[src/rtl/alu_iter.sv]
// Iterative RV32I/RV64I execute unit: single-cycle integer ops with a registered result,
// plus shift-add multiply and restoring divide, one bit per cycle, behind valid/ready handshakes.
module alu_iter #(
  parameter int XLEN    = 32,
  parameter int SHAMT_W = $clog2(XLEN)
) (
  input  logic            clk,
  input  logic            rst_n,
  input  logic            flush_i,
  input  logic            in_valid_i,
  output logic            in_ready_o,
  input  logic [4:0]      op_i,
  input  logic [XLEN-1:0] a_i,
  input  logic [XLEN-1:0] b_i,
  output logic            out_valid_o,
  input  logic            out_ready_i,
  output logic [XLEN-1:0] result_o,
  output logic            zero_o,
  output logic            neg_o,
  output logic            busy_o
);

  typedef enum logic [1:0] {S_IDLE, S_MUL, S_DIV, S_FIN} state_e;

  localparam logic [4:0] OP_ADD    = 5'd0;
  localparam logic [4:0] OP_SUB    = 5'd1;
  localparam logic [4:0] OP_SLL    = 5'd2;
  localparam logic [4:0] OP_SLT    = 5'd3;
  localparam logic [4:0] OP_SLTU   = 5'd4;
  localparam logic [4:0] OP_XOR    = 5'd5;
  localparam logic [4:0] OP_OR     = 5'd6;
  localparam logic [4:0] OP_AND    = 5'd7;
  localparam logic [4:0] OP_SRL    = 5'd8;
  localparam logic [4:0] OP_SRA    = 5'd9;
  localparam logic [4:0] OP_MUL    = 5'd10;
  localparam logic [4:0] OP_MULH   = 5'd11;
  localparam logic [4:0] OP_MULHSU = 5'd12;
  localparam logic [4:0] OP_MULHU  = 5'd13;
  localparam logic [4:0] OP_DIV    = 5'd14;
  localparam logic [4:0] OP_DIVU   = 5'd15;
  localparam logic [4:0] OP_REM    = 5'd16;
  localparam logic [4:0] OP_REMU   = 5'd17;

  localparam logic [XLEN-1:0]    MIN_NEG  = {1'b1, {(XLEN-1){1'b0}}};
  localparam logic [SHAMT_W-1:0] CNT_LAST = SHAMT_W'(XLEN - 1);

  state_e              state_q, state_d;
  logic [SHAMT_W-1:0]  cnt_q, cnt_d;
  logic [XLEN-1:0]     hi_q, hi_d;
  logic [XLEN-1:0]     lo_q, lo_d;
  logic [XLEN-1:0]     mag_q, mag_d;
  logic [4:0]          op_q, op_d;
  logic                neg_q, neg_d;
  logic [XLEN-1:0]     result_q, result_d;
  logic                out_valid_q, out_valid_d;

  logic                accept_s;
  logic                is_mul_s, is_div_s, div_zero_s, div_ovf_s, iter_start_s;
  logic                a_sgn_s, b_sgn_s;
  logic [XLEN-1:0]     a_mag_s, b_mag_s;
  logic [SHAMT_W-1:0]  shamt_s;
  logic [XLEN-1:0]     quick_s;
  logic [XLEN:0]       mul_sum_s;
  logic [XLEN:0]       div_shift_s;
  logic                div_ge_s;
  logic [XLEN-1:0]     div_diff_s;
  logic [2*XLEN-1:0]   prod_s, prod_fix_s;
  logic [XLEN-1:0]     div_base_s, fin_res_s;

  assign in_ready_o  = (state_q == S_IDLE) && (!out_valid_q || out_ready_i) && !flush_i;
  assign accept_s    = in_valid_i && in_ready_o;
  assign out_valid_o = out_valid_q;
  assign result_o    = result_q;
  assign zero_o      = (result_q == '0);
  assign neg_o       = result_q[XLEN-1];
  assign busy_o      = (state_q != S_IDLE);

  // Decode, operand magnitudes and the single-cycle / special-case result.
  always_comb begin
    shamt_s      = b_i[SHAMT_W-1:0];
    is_mul_s     = (op_i >= OP_MUL) && (op_i <= OP_MULHU);
    is_div_s     = (op_i >= OP_DIV) && (op_i <= OP_REMU);
    div_zero_s   = (b_i == '0);
    div_ovf_s    = (a_i == MIN_NEG) && (b_i == '1) && ((op_i == OP_DIV) || (op_i == OP_REM));
    iter_start_s = is_mul_s || (is_div_s && !div_zero_s && !div_ovf_s);
    a_sgn_s      = a_i[XLEN-1] && ((op_i == OP_MUL) || (op_i == OP_MULH) ||
                                   (op_i == OP_MULHSU) || (op_i == OP_DIV) || (op_i == OP_REM));
    b_sgn_s      = b_i[XLEN-1] && ((op_i == OP_MUL) || (op_i == OP_MULH) ||
                                   (op_i == OP_DIV) || (op_i == OP_REM));
    a_mag_s      = a_sgn_s ? (~a_i + {{(XLEN-1){1'b0}}, 1'b1}) : a_i;
    b_mag_s      = b_sgn_s ? (~b_i + {{(XLEN-1){1'b0}}, 1'b1}) : b_i;
    case (op_i)
      OP_ADD:  quick_s = a_i + b_i;
      OP_SUB:  quick_s = a_i - b_i;
      OP_SLL:  quick_s = a_i << shamt_s;
      OP_SLT:  quick_s = {{(XLEN-1){1'b0}}, ($signed(a_i) < $signed(b_i))};
      OP_SLTU: quick_s = {{(XLEN-1){1'b0}}, (a_i < b_i)};
      OP_XOR:  quick_s = a_i ^ b_i;
      OP_OR:   quick_s = a_i | b_i;
      OP_AND:  quick_s = a_i & b_i;
      OP_SRL:  quick_s = a_i >> shamt_s;
      OP_SRA:  quick_s = $unsigned($signed(a_i) >>> shamt_s);
      OP_DIV, OP_DIVU: quick_s = div_zero_s ? '1 : a_i;
      OP_REM, OP_REMU: quick_s = div_zero_s ? a_i : '0;
      default: quick_s = '0;
    endcase
  end

  // Datapath for one multiply/divide step and the final sign correction.
  always_comb begin
    mul_sum_s   = {1'b0, hi_q} + (lo_q[0] ? {1'b0, mag_q} : {(XLEN+1){1'b0}});
    div_shift_s = {hi_q, lo_q[XLEN-1]};
    div_ge_s    = (div_shift_s >= {1'b0, mag_q});
    div_diff_s  = XLEN'(div_shift_s - {1'b0, mag_q});
    prod_s      = {hi_q, lo_q};
    prod_fix_s  = neg_q ? (~prod_s + {{(2*XLEN-1){1'b0}}, 1'b1}) : prod_s;
    div_base_s  = ((op_q == OP_DIV) || (op_q == OP_DIVU)) ? lo_q : hi_q;
    if (op_q <= OP_MULHU) begin
      fin_res_s = (op_q == OP_MUL) ? prod_fix_s[XLEN-1:0] : prod_fix_s[2*XLEN-1:XLEN];
    end else begin
      fin_res_s = neg_q ? (~div_base_s + {{(XLEN-1){1'b0}}, 1'b1}) : div_base_s;
    end
  end

  // Next-state logic: accept, iterate, finish; flush overrides everything.
  always_comb begin
    state_d     = state_q;
    cnt_d       = cnt_q;
    hi_d        = hi_q;
    lo_d        = lo_q;
    mag_d       = mag_q;
    op_d        = op_q;
    neg_d       = neg_q;
    result_d    = result_q;
    out_valid_d = out_valid_q;
    if (flush_i) begin
      state_d     = S_IDLE;
      out_valid_d = 1'b0;
    end else begin
      case (state_q)
        S_IDLE: begin
          if (out_valid_q && out_ready_i) begin
            out_valid_d = 1'b0;
          end else begin
            out_valid_d = out_valid_q;
          end
          if (accept_s && iter_start_s) begin
            state_d = is_mul_s ? S_MUL : S_DIV;
            cnt_d   = CNT_LAST;
            hi_d    = '0;
            lo_d    = is_mul_s ? b_mag_s : a_mag_s;
            mag_d   = is_mul_s ? a_mag_s : b_mag_s;
            op_d    = op_i;
            neg_d   = (op_i == OP_REM) ? a_sgn_s : (a_sgn_s ^ b_sgn_s);
          end else if (accept_s) begin
            result_d    = quick_s;
            out_valid_d = 1'b1;
          end else begin
            state_d = S_IDLE;
          end
        end
        S_MUL, S_DIV: begin
          if (state_q == S_MUL) begin
            hi_d = mul_sum_s[XLEN:1];
            lo_d = {mul_sum_s[0], lo_q[XLEN-1:1]};
          end else begin
            hi_d = div_ge_s ? div_diff_s : div_shift_s[XLEN-1:0];
            lo_d = {lo_q[XLEN-2:0], div_ge_s};
          end
          if (cnt_q == '0) begin
            state_d = S_FIN;
          end else begin
            cnt_d = cnt_q - {{(SHAMT_W-1){1'b0}}, 1'b1};
          end
        end
        S_FIN: begin
          result_d    = fin_res_s;
          out_valid_d = 1'b1;
          state_d     = S_IDLE;
        end
        default: state_d = S_IDLE;
      endcase
    end
  end

  // State and datapath registers.
  always_ff @(posedge clk or negedge rst_n) begin
    if (!rst_n) begin
      state_q     <= S_IDLE;
      cnt_q       <= '0;
      hi_q        <= '0;
      lo_q        <= '0;
      mag_q       <= '0;
      op_q        <= 5'd0;
      neg_q       <= 1'b0;
      result_q    <= '0;
      out_valid_q <= 1'b0;
    end else begin
      state_q     <= state_d;
      cnt_q       <= cnt_d;
      hi_q        <= hi_d;
      lo_q        <= lo_d;
      mag_q       <= mag_d;
      op_q        <= op_d;
      neg_q       <= neg_d;
      result_q    <= result_d;
      out_valid_q <= out_valid_d;
    end
  end

endmodule

[config.mk]
export PLATFORM = asap7
export DESIGN_NAME = alu_iter
export DESIGN_NICKNAME = d
export VERILOG_FILES = /design/src/rtl/alu_iter.sv
export SDC_FILE = /design/constraint.sdc
export NUM_CORES = 1
export LEC_CHECK = 0
export BUFFER_PORTS_ARGS = -buffer_cell BUFx2_ASAP7_75t_R
export CORE_ASPECT_RATIO = 0.9
export CORE_UTILIZATION = 55
export CORNER = BC
export CTS_CLUSTER_SIZE = 28
export DETAILED_ROUTE_END_ITERATION = 12
export HOLD_SLACK_MARGIN = 6.0
export PLACE_DENSITY = 0.74
export SYNTH_ARGS = -nofsm -noshare
export SYNTH_HDL_FRONTEND = slang
export SYNTH_SLANG_ARGS = --single-unit
[constraint.sdc]
# times in ps, capacitances in fF
create_clock -name clk -period 1224 [get_ports clk]
set_clock_uncertainty 5 [all_clocks]
set_input_delay 122.4 -clock clk [delete_from_list [all_inputs] [get_ports clk]]
set_output_delay 122.4 -clock clk [all_outputs]
set_load 2 [all_outputs]
==> summary.md, run 1 <==
| Metric | Value |
|---|---|
| Placed insts | 3962 |
| CTS tree | built |
| Unique cell type count in the Yosys netlist | 44 |
| Least-Margin Pin Slew | 266 ps |
| Commonest non-fill, non-tap cell in the layout | AO21x1 |
| Post-route ant nets | 0 |
| Final cell count without fillers | 3994 |
| Final Max Slew Viols | 0 |
| TritonRoute pass-1 iters | 5 |
| Clock buffer count from CTS | 17 |
| Hold slack | 35.8 ps |
| Drt first-iter violations | 1360 |
| Via density | 9.72 |
| Slew headroom | 16.8% |
| Initial core utilization | 55.4% |
| DRT Wirelength | 13.8 mm |
| Overall routing resource usage | 17.6% |
| Die Span Y | 28.6 um |
| Largest net degree at the start of global routing | 106 |
| N_diodes | 0 |
| WP data arrival | 634 ps |
| Die X | 31.6 um |
| FMAX | 1670 MHz |
| Clock sinks | 142 |
| Post-CTS Setup Bufs | 0 |
| Share of cells above drive strength 1 | 42.5% |
| Dpl hpwl | 10.4 mm |
| Hold Path Class | flop to flop |
| Most used DFF post-synth | DFFASRHQNx1 |
| Residual DRC count | 0 |
| Max Cap Violations | 0 |
| Hold buffers post-CTS | 0 |
| CP max FO | 57 |
| Sum Neg Setup Slack | 0 ps |
| CP Class | primary input to flop |
| DR WL/cell | 3.46 um |
| Ys Warns | 1 |
| Port bufs | 110 |
| Syn-to-layout area delta | 0.846% |
| Status | finished clean |
| Gr ovfl total | 0 |
| Final net count | 3814 |
| DR vias | 38841 |
| Ys async rst share | 100% |
| Area of the mapped netlist | 432 um2 |
| Core footprint | 780 um2 |
| Clk root buf | BUFx8 |
| H-tree levels | 4 |
| Maximum VDD drop | 3010 uV |
| Reg clk slew, reported paths | 11 ps |
| Crit path time final | 597 ps |
| Worst Path Required | 1261 ps |
| Total die area | 902 um2 |
| Final Hold Viols | 0 |
| Final critical-path share of the clock period | 48.8% |
| CP Launch Type | primary input |
| Row cnt | 98 |
| Dpl ws | 596 ps |
| Post-cts repair resize count | 0 |
| Number of global-route vias before repair | 31723 |
| Final Util | 55.9% |
| Commonest cells after routing, fill and taps aside | AO21x1, AND2x2, XNOR2x2 |
| First-pass GRT wire length | 19.6 mm |
| Mean area per synthesized cell | 0.113 um2 |
| Sequential share of the synthesized area | 12.4% |
| Final setup violation count | 0 |
| RSZ-0062 raised after global routing | no |
| P_leak | 290 nW |
| Power density cells | 7080 mW/mm2 |
| Clock buffer depth | 2 |
| Synth Register Bits | 142 |
| Worst setup slack after layout | 627 ps |
| Ports | 111 |
| Clock latency on the worst-skew pair | 65 ps |
| CP Capture Type | flop |
| Final Wtd Congestion | 0.694 |
| Cells after Synth | 3831 |
-- kinds of logic after synthesis --
kind of cell               synth area share (%)
xor gates and xnor gates                   13.9
DFF                                        12.4
other                                    0.0101
adders and majority gates                  3.24
and+or+nand+nor                            26.0
buffers and inverters                      8.60
AOI/OAI and AO/OA                          35.8
-- final cells by class --
| class | count | area [um2] |
|---|---|---|
| flip-flops and latches | 142 | 53.8 |
| clock inverters | 15 | 3.28 |
| clock buffers | 17 | 5.31 |
| fillers | 4314 | 344 |
| inverters | 212 | 9.27 |
| tie cells | 142 | 6.21 |
| repair buffers | 125 | 9.59 |
| multi-input cells | 3095 | 341 |
| well taps | 246 | 7.17 |
-- worst max-delay path: stages --
cell	delay (ps)
BUFx2	25
OR5x1	48
OR5x1	47
OR4x1	40
OR5x1	46
NOR2x1	18
AO21x2	22
AOI21x1	8
BUFx3	46
NOR2x2	84
AO32x1	43
AO21x1	13
-- Yosys cell counts (2+ instances only) --
| cell | n | share of area [%] |
|---|---|---|
| AO21x1 | 489 | 9.9 |
| BUFx2 | 371 | 6.3 |
| AND2x2 | 322 | 6.5 |
| XNOR2x2 | 315 | 12 |
| OA211x2 | 245 | 6.6 |
| INVx1 | 212 | 2.1 |
| OA21x2 | 197 | 4.6 |
| NAND2x1 | 186 | 3.8 |
| NOR2x1 | 170 | 3.4 |
| AND3x1 | 154 | 3.1 |
| DFFASRHQNx1 | 142 | 12 |
| OR3x1 | 134 | 2.7 |
| OR2x2 | 103 | 2.1 |
| MAJx2 | 99 | 3.0 |
| AOI21x1 | 98 | 2.6 |
| OAI21x1 | 86 | 2.3 |
| AND4x1 | 68 | 1.6 |
| XOR2x2 | 60 | 2.2 |
| AO221x1 | 53 | 1.8 |
| AO32x1 | 39 | 1.1 |
| OR4x1 | 39 | 0.92 |
| AOI211x1 | 36 | 1.5 |
| OA22x2 | 33 | 1.1 |
| AND5x1 | 25 | 0.67 |
| OR5x1 | 19 | 0.51 |
| OA31x2 | 16 | 0.81 |
| OAI22x1 | 16 | 0.54 |
| AO22x1 | 12 | 0.36 |
| AO222x2 | 10 | 0.40 |
| AO31x2 | 10 | 0.54 |
| BUFx3 | 10 | 0.20 |
| AOI22x1 | 9 | 0.30 |
| NAND3x1 | 9 | 0.33 |
| OA222x2 | 9 | 0.36 |
| AO211x2 | 7 | 0.38 |
| AOI221x1 | 7 | 0.33 |
| NOR3x1 | 7 | 0.26 |
| FAx1 | 5 | 0.24 |
| OA33x2 | 3 | 0.10 |
| OA221x2 | 2 | 0.11 |
-- per-layer routing --
metal	GRT usage (%)	routed length (um)	share of wire, %	vias to the layer above
M1	-	-	-	13349
M2	41.6	4530	33	20918
M3	31.9	6080	44	4166
M4	9.70	2800	20	378
M5	3.21	386	2.8	30
M6	0.306	43	0.31	0
M7	0	0	0	-
-- report_power, final --
part | internal, W | switching (W)
clock network | 0.000136 | 0.000105
logic | 0.00128 | 0.00101
registers | 0.000295 | 0.000255
total | 0.00171 | 0.00137
-- final timing paths --
| check | to | start | slack [ps] | cells past startpoint |
|---|---|---|---|---|
| max | hi_q[28] | a_i[3] | 627 | 12 |
| min | cnt_q[3] | cnt_q[3] | 36 | 1 |
| max reg2reg | hi_q[28] | state_q[1] | 652 | 7 |
| min reg2reg | cnt_q[3] | cnt_q[3] | 36 | 1 |
| max in group asynchronous | lo_q[25] | rst_n | 1014 | 2 |
| min in group asynchronous | hi_q[6] | rst_n | 66 | 1 |
-- registers in the layout, summed over array words and instances (netlist names) --
name and flops:
op_q 5, hi_q 32, state_q 2, cnt_q 5, result_o 32, lo_q 32, neg_q 1, mag_q 32
out_valid_o 1
-- through the flow --
step                power [W]  cell area, um2
global route          0.00316             436
global placement      0.00279             427
CTS                   0.00304             436
detailed placement    0.00280             427
finish                0.00309             436
floorplan             0.00257             439
No activity file was read; power rests on OpenSTA's default activity.
==> run 2: changes to the inputs <==
==> constraint.sdc (replaced) <==
# times in ps, capacitances in fF
create_clock -name clk -period 550 [get_ports clk]
set_clock_uncertainty 5 [all_clocks]
set_input_delay 55 -clock clk [delete_from_list [all_inputs] [get_ports clk]]
set_output_delay 55 -clock clk [all_outputs]
set_load 2 [all_outputs]
==> summary.md, run 2 (synthesis gave the netlist of run 1 again) <==
| Metric | Value |
|---|---|
| Status | finished clean (unchanged) |
| Commonest non-fill, non-tap cell in the layout | AO21x1 (unchanged) |
| FMAX | 2200 MHz |
| Least-Margin Pin Slew | 237 ps (was 266 ps) |
| Slew headroom | 25.9% (was 16.8%) |
| Power density cells | 15700 mW/mm2 (was 7080 mW/mm2) |
| Row cnt | 98 (unchanged) |
| Worst Path Required | 589 ps (was 1261 ps) |
| N_diodes | 0 (unchanged) |
| Via density | 9.66 (was 9.72) |
| Final cell count without fillers | 4047 (was 3994) |
| Share of cells above drive strength 1 | 43.3% (was 42.5%) |
| Clock buffer depth | 2 (unchanged) |
| TritonRoute pass-1 iters | 5 (unchanged) |
| Clk root buf | BUFx8 (unchanged) |
| Ports | 111 (unchanged) |
| Wire length on M2 | 4.59 mm (was 4.53 mm) |
| DR WL/cell | 3.43 um (was 3.46 um) |
| Syn-to-layout area delta | 1.62% (was 0.846%) |
| Port bufs | 110 (unchanged) |
| Hold Path Class | primary input to async pin (was flop to flop) |
| Number of global-route vias before repair | 31837 (was 31723) |
| Post-DP Area | 432 um2 (was 427 um2) |
| Dpl hpwl | 10.7 mm (was 10.4 mm) |
| Crit path time final | 454 ps |
| Die Span Y | 28.6 um (unchanged) |
| Hold slack | 9.80 ps (was 35.8 ps) |
| CP Class | flop to flop (was primary input to flop) |
| DRT Wirelength | 13.9 mm (was 13.8 mm) |
| Sum Neg Setup Slack | 0 ps (unchanged) |
| RSZ-0062 raised after global routing | no (unchanged) |
| Final net count | 3867 (was 3814) |
| Final Power | 0.00691 W (was 0.00309 W) |
| Final Hold Viols | 0 (unchanged) |
| Clock buffer count from CTS | 17 (unchanged) |
| H-tree levels | 4 (unchanged) |
| Maximum VDD drop | 6220 uV (was 3010 uV) |
| Final setup violation count | 0 (unchanged) |
| Max Cap Violations | 0 (unchanged) |
| First-pass GRT wire length | 19.8 mm (was 19.6 mm) |
| CTS tree | built (unchanged) |
| WP data arrival | 492 ps (was 634 ps) |
| Clock sinks | 142 (unchanged) |
| Post-CTS Setup Bufs | 0 (unchanged) |
| Largest net degree at the start of global routing | 118 (was 106) |
| Final Max Slew Viols | 0 (unchanged) |
| CP Capture Type | flop (unchanged) |
| Final critical-path share of the clock period | 82.5% |
| CP Launch Type | flop (was primary input) |
| Reg clk slew, reported paths | 12 ps (was 11 ps) |
| P_leak | 294 nW (was 290 nW) |
| M4 WL | 2.82 mm (was 2.80 mm) |
| Clock latency on the worst-skew pair | 65 ps (about the same) |
| CP max FO | 23 (was 57) |
| Initial core utilization | 55.4% (unchanged) |
| Commonest cells after routing, fill and taps aside | AO21x1, AND2x2, XNOR2x2 (unchanged) |
| Gr ovfl total | 0 (unchanged) |
| DR vias | 39102 (was 38841) |
| Fill cells | 4475 (was 4314) |
| M3 wire len | 6.10 mm (was 6.08 mm) |
| Residual DRC count | 0 (unchanged) |
| Core footprint | 780 um2 (unchanged) |
| Placed insts | 4013 (was 3962) |
| Final Wtd Congestion | 0.704 (was 0.694) |
| Design area | 439 um2 (was 436 um2) |
| Total die area | 902 um2 (unchanged) |
| Drt first-iter violations | 1251 (was 1360) |
| Overall routing resource usage | 17.7% (was 17.6%) |
| Die X | 31.6 um (unchanged) |
| Post-route ant nets | 0 (unchanged) |
-- run 2: cell count changes in the layout (fill, tap and decap cells not counted) --
| cell | delta |
|---|---|
| BUFx6f | +2 |
| CKINVDCx5p33 | -2 |
| BUFx12 | +2 |
| CKINVDCx6p67 | -3 |
| BUFx8 | +1 |
| CKINVDCx8 | -2 |
| INVx4 | +2 |
| BUFx2 | +4 |
| BUFx3 | +49 |
-- run 2: worst max-delay path, stage by stage (launching register included) --
cell	delay, ps
DFFASRHQNx1	85
XNOR2x2	38
OA211x2	26
OA31x2	21
OR5x1	45
AO32x1	34
OA21x2	24
AO21x1	45
BUFx6f	29
AND2x2	26
XNOR2x2	18
AO21x1	16
OAI21x1	6
-- run 2: layer usage --
metal / vias to the layer above / part of all wire [%] / global-route usage [%]
M2: 20996 / 33 / 42.6
M4: 339 / 20 / 9.18
M5: 33 / 2.2 / 2.61
M6: 0 / 0.36 / 0.361
M1: 13456 / - / -
M3: 4278 / 44 / 32.4
M7: - / 0 / 0
-- run 2: final timing paths --
kind / from / endpoint / slack [ps] / depth (start not counted)
setup / recovery: hi_q[3] / hi_q[2] / 96 / 12
hold / removal: rst_n / cnt_q[0] / 10 / 2
setup reg to reg: hi_q[3] / hi_q[2] / 96 / 12
hold reg to reg: cnt_q[3] / cnt_q[3] / 35 / 1
max in group asynchronous: rst_n / hi_q[28] / 405 / 3
min in group clk: flush_i / out_valid_o / 18 / 3
-- run 2: repair_timing --
action                                  in CTS  in global routing
gates resized for setup                      0                  0
endpoints found under the setup margin       0                  0
hold endpoints to repair                    24                  0
hold buffers                                 2                  0
-- run 2: metrics by stage --
stage | setup WS (ps) | utilization (%)
global route | 93.1 | 56.3
detailed placement | 54.8 | 55.4
floorplan | 32.6 | -
finish | 96.5 | 56.3
global placement | 59.0 | 55.4
CTS | 109 | 56.3
-- run 2: power breakdown --
part,total (W),switching (W),internal [W]
Combinational,0.00525,0.00237,0.00288
Sequential,0.00112,0.000467,0.000656
Clock,0.000535,0.000208,0.000327
Total,0.00691,0.00305,0.00386
-- run 2: area by class of cell --
cell class	instances	area, um2	area share, %
Multi-Input combinational cell	3095	341	77.7
Timing Repair Buffer	178	14.3	3.26
Tie cell	142	6.21	1.41
Sequential cell	142	53.8	12.3
Inverter	212	9.27	2.11
Clock buffer	22	6.09	1.39
Tap cell	246	7.17	1.63
Clock inverter	10	1.12	0.255
==> run 3: changes to the inputs <==
--- a/config.mk
+++ b/config.mk
@@ -12,7 +12,7 @@
 export CTS_CLUSTER_SIZE = 28
 export DETAILED_ROUTE_END_ITERATION = 12
 export HOLD_SLACK_MARGIN = 6.0
-export PLACE_DENSITY = 0.74
+export PLACE_DENSITY = 0.77
 export SYNTH_ARGS = -nofsm -noshare
 export SYNTH_HDL_FRONTEND = slang
 export SYNTH_SLANG_ARGS = --single-unit
==> constraint.sdc (replaced) <==
# times in ps, capacitances in fF
create_clock -name clk -period 410 [get_ports clk]
set_clock_uncertainty 5 [all_clocks]
set_input_delay 41 -clock clk [delete_from_list [all_inputs] [get_ports clk]]
set_output_delay 41 -clock clk [all_outputs]
set_load 2 [all_outputs]
==> summary.md, run 3 (synthesis gave the netlist of run 1 again) <==
| Metric | Value |
|---|---|
| Buf+Inv Stages, Crit Path | 0 (was 1) |
| Switching power | 0.00418 W (was 0.00305 W) |
| DR vias | 40601 (was 39102) |
| Final Hold Viols | 0 (unchanged) |
| Port bufs | 110 (unchanged) |
| DR WL/cell | 3.34 um (was 3.43 um) |
| CP most frequent cell | AO21x1 |
| P_int | 0.00531 W (was 0.00386 W) |
| Die X | 31.6 um (unchanged) |
| Clock network fraction of design power | 7.4% (was 7.7%) |
| Reg2reg start | lo_q[0] (was hi_q[3]) |
| Min-Delay Path Depth | 4 |
| CP delay by family, top | compound AO/OA/AOI/OAI gates (unchanged) |
| Worst reg2reg path depth | 12 (unchanged) |
| Status | finished clean (unchanged) |
| Die Span Y | 28.6 um (unchanged) |
| Clock buffer count from CTS | 17 (unchanged) |
| N_diodes | 0 (unchanged) |
| H-tree levels | 4 (unchanged) |
| Share of cells above drive strength 1 | 46.4% (was 43.3%) |
| Largest stage delay, worst path | 53 ps (was 85 ps) |
| Maximum VDD drop | 8230 uV (was 6220 uV) |
| Worst Min Path Start | out_ready_i |
| CP Class | flop to flop (unchanged) |
| Slew headroom | 24.7% (was 25.9%) |
| Largest net degree at the start of global routing | 79 (was 118) |
| Via density | 9.52 (was 9.66) |
| Number of global-route vias before repair | 33563 (was 31837) |
| Final Wtd Congestion | 0.704 (about the same) |
| Dpl hpwl | 11.3 mm (was 10.7 mm) |
| Hold Path Class | primary input to flop (was primary input to async pin) |
| Comb power frac | 79.2% (was 76.0%) |
| Hold slack | 8.06 ps (was 9.80 ps) |
| TritonRoute pass-1 iters | 7 (was 5) |
| WP data arrival | 447 ps (was 492 ps) |
| R2R Path End | hi_q[29] (was hi_q[2]) |
| Levels on crit path | 12 (unchanged) |
| Clk root buf | BUFx8 (unchanged) |
| Max Cap Violations | 0 (unchanged) |
| Post-CTS Setup Bufs | 0 (unchanged) |
| RSZ-0062 raised after global routing | no (unchanged) |
| FMAX | 2480 MHz (was 2200 MHz) |
| Clock sinks | 142 (unchanged) |
| Final net count | 4083 (was 3867) |
| First-pass GRT wire length | 20.4 mm (was 19.8 mm) |
| Clock latency on the worst-skew pair | 67 ps (was 65 ps) |
| Sw frac | 44.1% (about the same) |
| Gr ovfl total | 0 (unchanged) |
| Post-cts repair resize count | 0 (unchanged) |
| Drt first-iter violations | 1422 (was 1251) |
| Least-Margin Pin Slew | 241 ps (was 237 ps) |
| Syn-to-layout area delta | 6.26% (was 1.62%) |
| Overall routing resource usage | 18.2% (was 17.7%) |
| Crit path time final | 403 ps (was 454 ps) |
| CP Launch Type | flop (unchanged) |
| Row cnt | 98 (unchanged) |
| Final critical-path share of the clock period | 98.3% (was 82.5%) |
| Crit-path cells | OR3x1 -> FAx1 -> AO21x1 -> AO221x1 -> AO32x1 -> AO222x2 -> OA211x2 -> OR3x1 -> AO32x1 -> AO21x1 -> XOR2x2 -> AO21x1 (was XNOR2x2 -> OA211x2 -> OA31x2 -> OR5x1 -> AO32x1 -> OA21x2 -> AO21x1 -> BUFx6f -> AND2x2 -> XNOR2x2 -> AO21x1 -> OAI21x1) |
| DRT Wirelength | 14.2 mm (was 13.9 mm) |
| Total die area | 902 um2 (unchanged) |
| Slowest-stage cell, CP | DFFASRHQNx1 (unchanged) |
| Worst Path Required | 454 ps (was 589 ps) |
| Endpoint, Worst Hold | out_valid_o |
| Commonest cells after routing, fill and taps aside | AO21x1, AND2x2, XNOR2x2 (unchanged) |
| Initial core utilization | 55.4% (unchanged) |
| Post-route ant nets | 0 (unchanged) |
| Reg clk slew, reported paths | 12 ps (about the same) |
| Final Power | 0.00949 W (was 0.00691 W) |
| Final Max Slew Viols | 0 (unchanged) |
| P_leak | 313 nW (was 294 nW) |
| Ports | 111 (unchanged) |
| CP Capture Type | flop (unchanged) |
| Seq pwr share | 13.3% (was 16.3%) |
| Reg2Reg Setup Slack | 7 ps (was 96 ps) |
| CTS tree | built (unchanged) |
| Dpl ws | -9.93 ps (was 54.8 ps) |
| CP max FO | 5 (was 23) |
| Power density cells | 20700 mW/mm2 (was 15700 mW/mm2) |
| Final setup violation count | 0 (unchanged) |
| Residual DRC count | 0 (unchanged) |
| Core footprint | 780 um2 (unchanged) |
| Clock buffer depth | 2 (unchanged) |
| Hold buffers post-CTS | 4 (was 2) |
| Worst setup slack after layout | 7.00 ps (was 96.5 ps) |
| Commonest non-fill, non-tap cell in the layout | AO21x1 (unchanged) |
run 3: changes by cell type in the layout (fill, tap and decap cells not counted), sizes merged:
cell,before,now
BUF,200,412
INV,221,225
run 3: worst max path at each step:
stage                         endpoint  slack (ps)    start
after floorplan               hi_q[29]         -27  lo_q[0]
after global placement    result_o[31]          -6   a_i[2]
after detailed placement  result_o[31]         -10   a_i[2]
after CTS                     hi_q[29]          11  lo_q[0]
after global routing          hi_q[29]           2  lo_q[0]
final                         hi_q[29]           7  lo_q[0]
run 3: power groups by stage:
stage | clock network [W] | logic (W) | registers, W
floorplan | 0 | 0.00667 | 0.00105
global placement | 0 | 0.00734 | 0.00126
detailed placement | 0 | 0.00739 | 0.00127
CTS | 0.000700 | 0.00741 | 0.00126
global route | 0.000724 | 0.00770 | 0.00128
finish | 0.000705 | 0.00752 | 0.00127
run 3: metal layers:
layer  vias to the layer above  part of all wire (%)  wire (um)  GRT usage [%]
M7                           -                     0          0              0
M6                           0                  0.42         60              0
M3                        4691                    44       6190           32.9
M1                       13887                     -          -              -
M4                         472                    22       3150           9.89
M5                          66                   3.4        484           3.91
M2                       21485                    31       4350           43.3
run 3: cell type report:
type / count / area, um2
Clock buffer: 18 / 5.54
Fill cell: 4322 / 321
Tie cell: 142 / 6.21
Inverter: 212 / 9.33
Sequential cell: 142 / 53.8
Timing Repair Buffer: 394 / 34.4
Clock inverter: 14 / 1.52
Tap cell: 246 / 7.17
Multi-Input combinational cell: 3095 / 341
run 3: worst register-to-register path, delay by kind of cell (launching register included):
family	cells	stage delay [ps]
AND/OR/NAND/NOR	2	55
AO/OA/AOI/OAI	8	219
XOR/XNOR	1	24
adder cells (fa/ha/maj)	1	33
flip-flops	1	53
run 3: metrics by stage:
stage / TNS (ps) / instance area, um2 / utilization (%) / std cells
2_1_floorplan: -85.1 / 440 / - / 3972
3_3_place_gp: -5.72 / 452 / 57.9 / 4225
3_5_place_dp: -9.93 / 452 / 57.9 / 4225
4_1_cts: 0 / 459 / 58.9 / 4261
5_1_grt: 0 / 459 / 58.9 / 4263
6_report: 0 / 459 / 58.9 / 4263
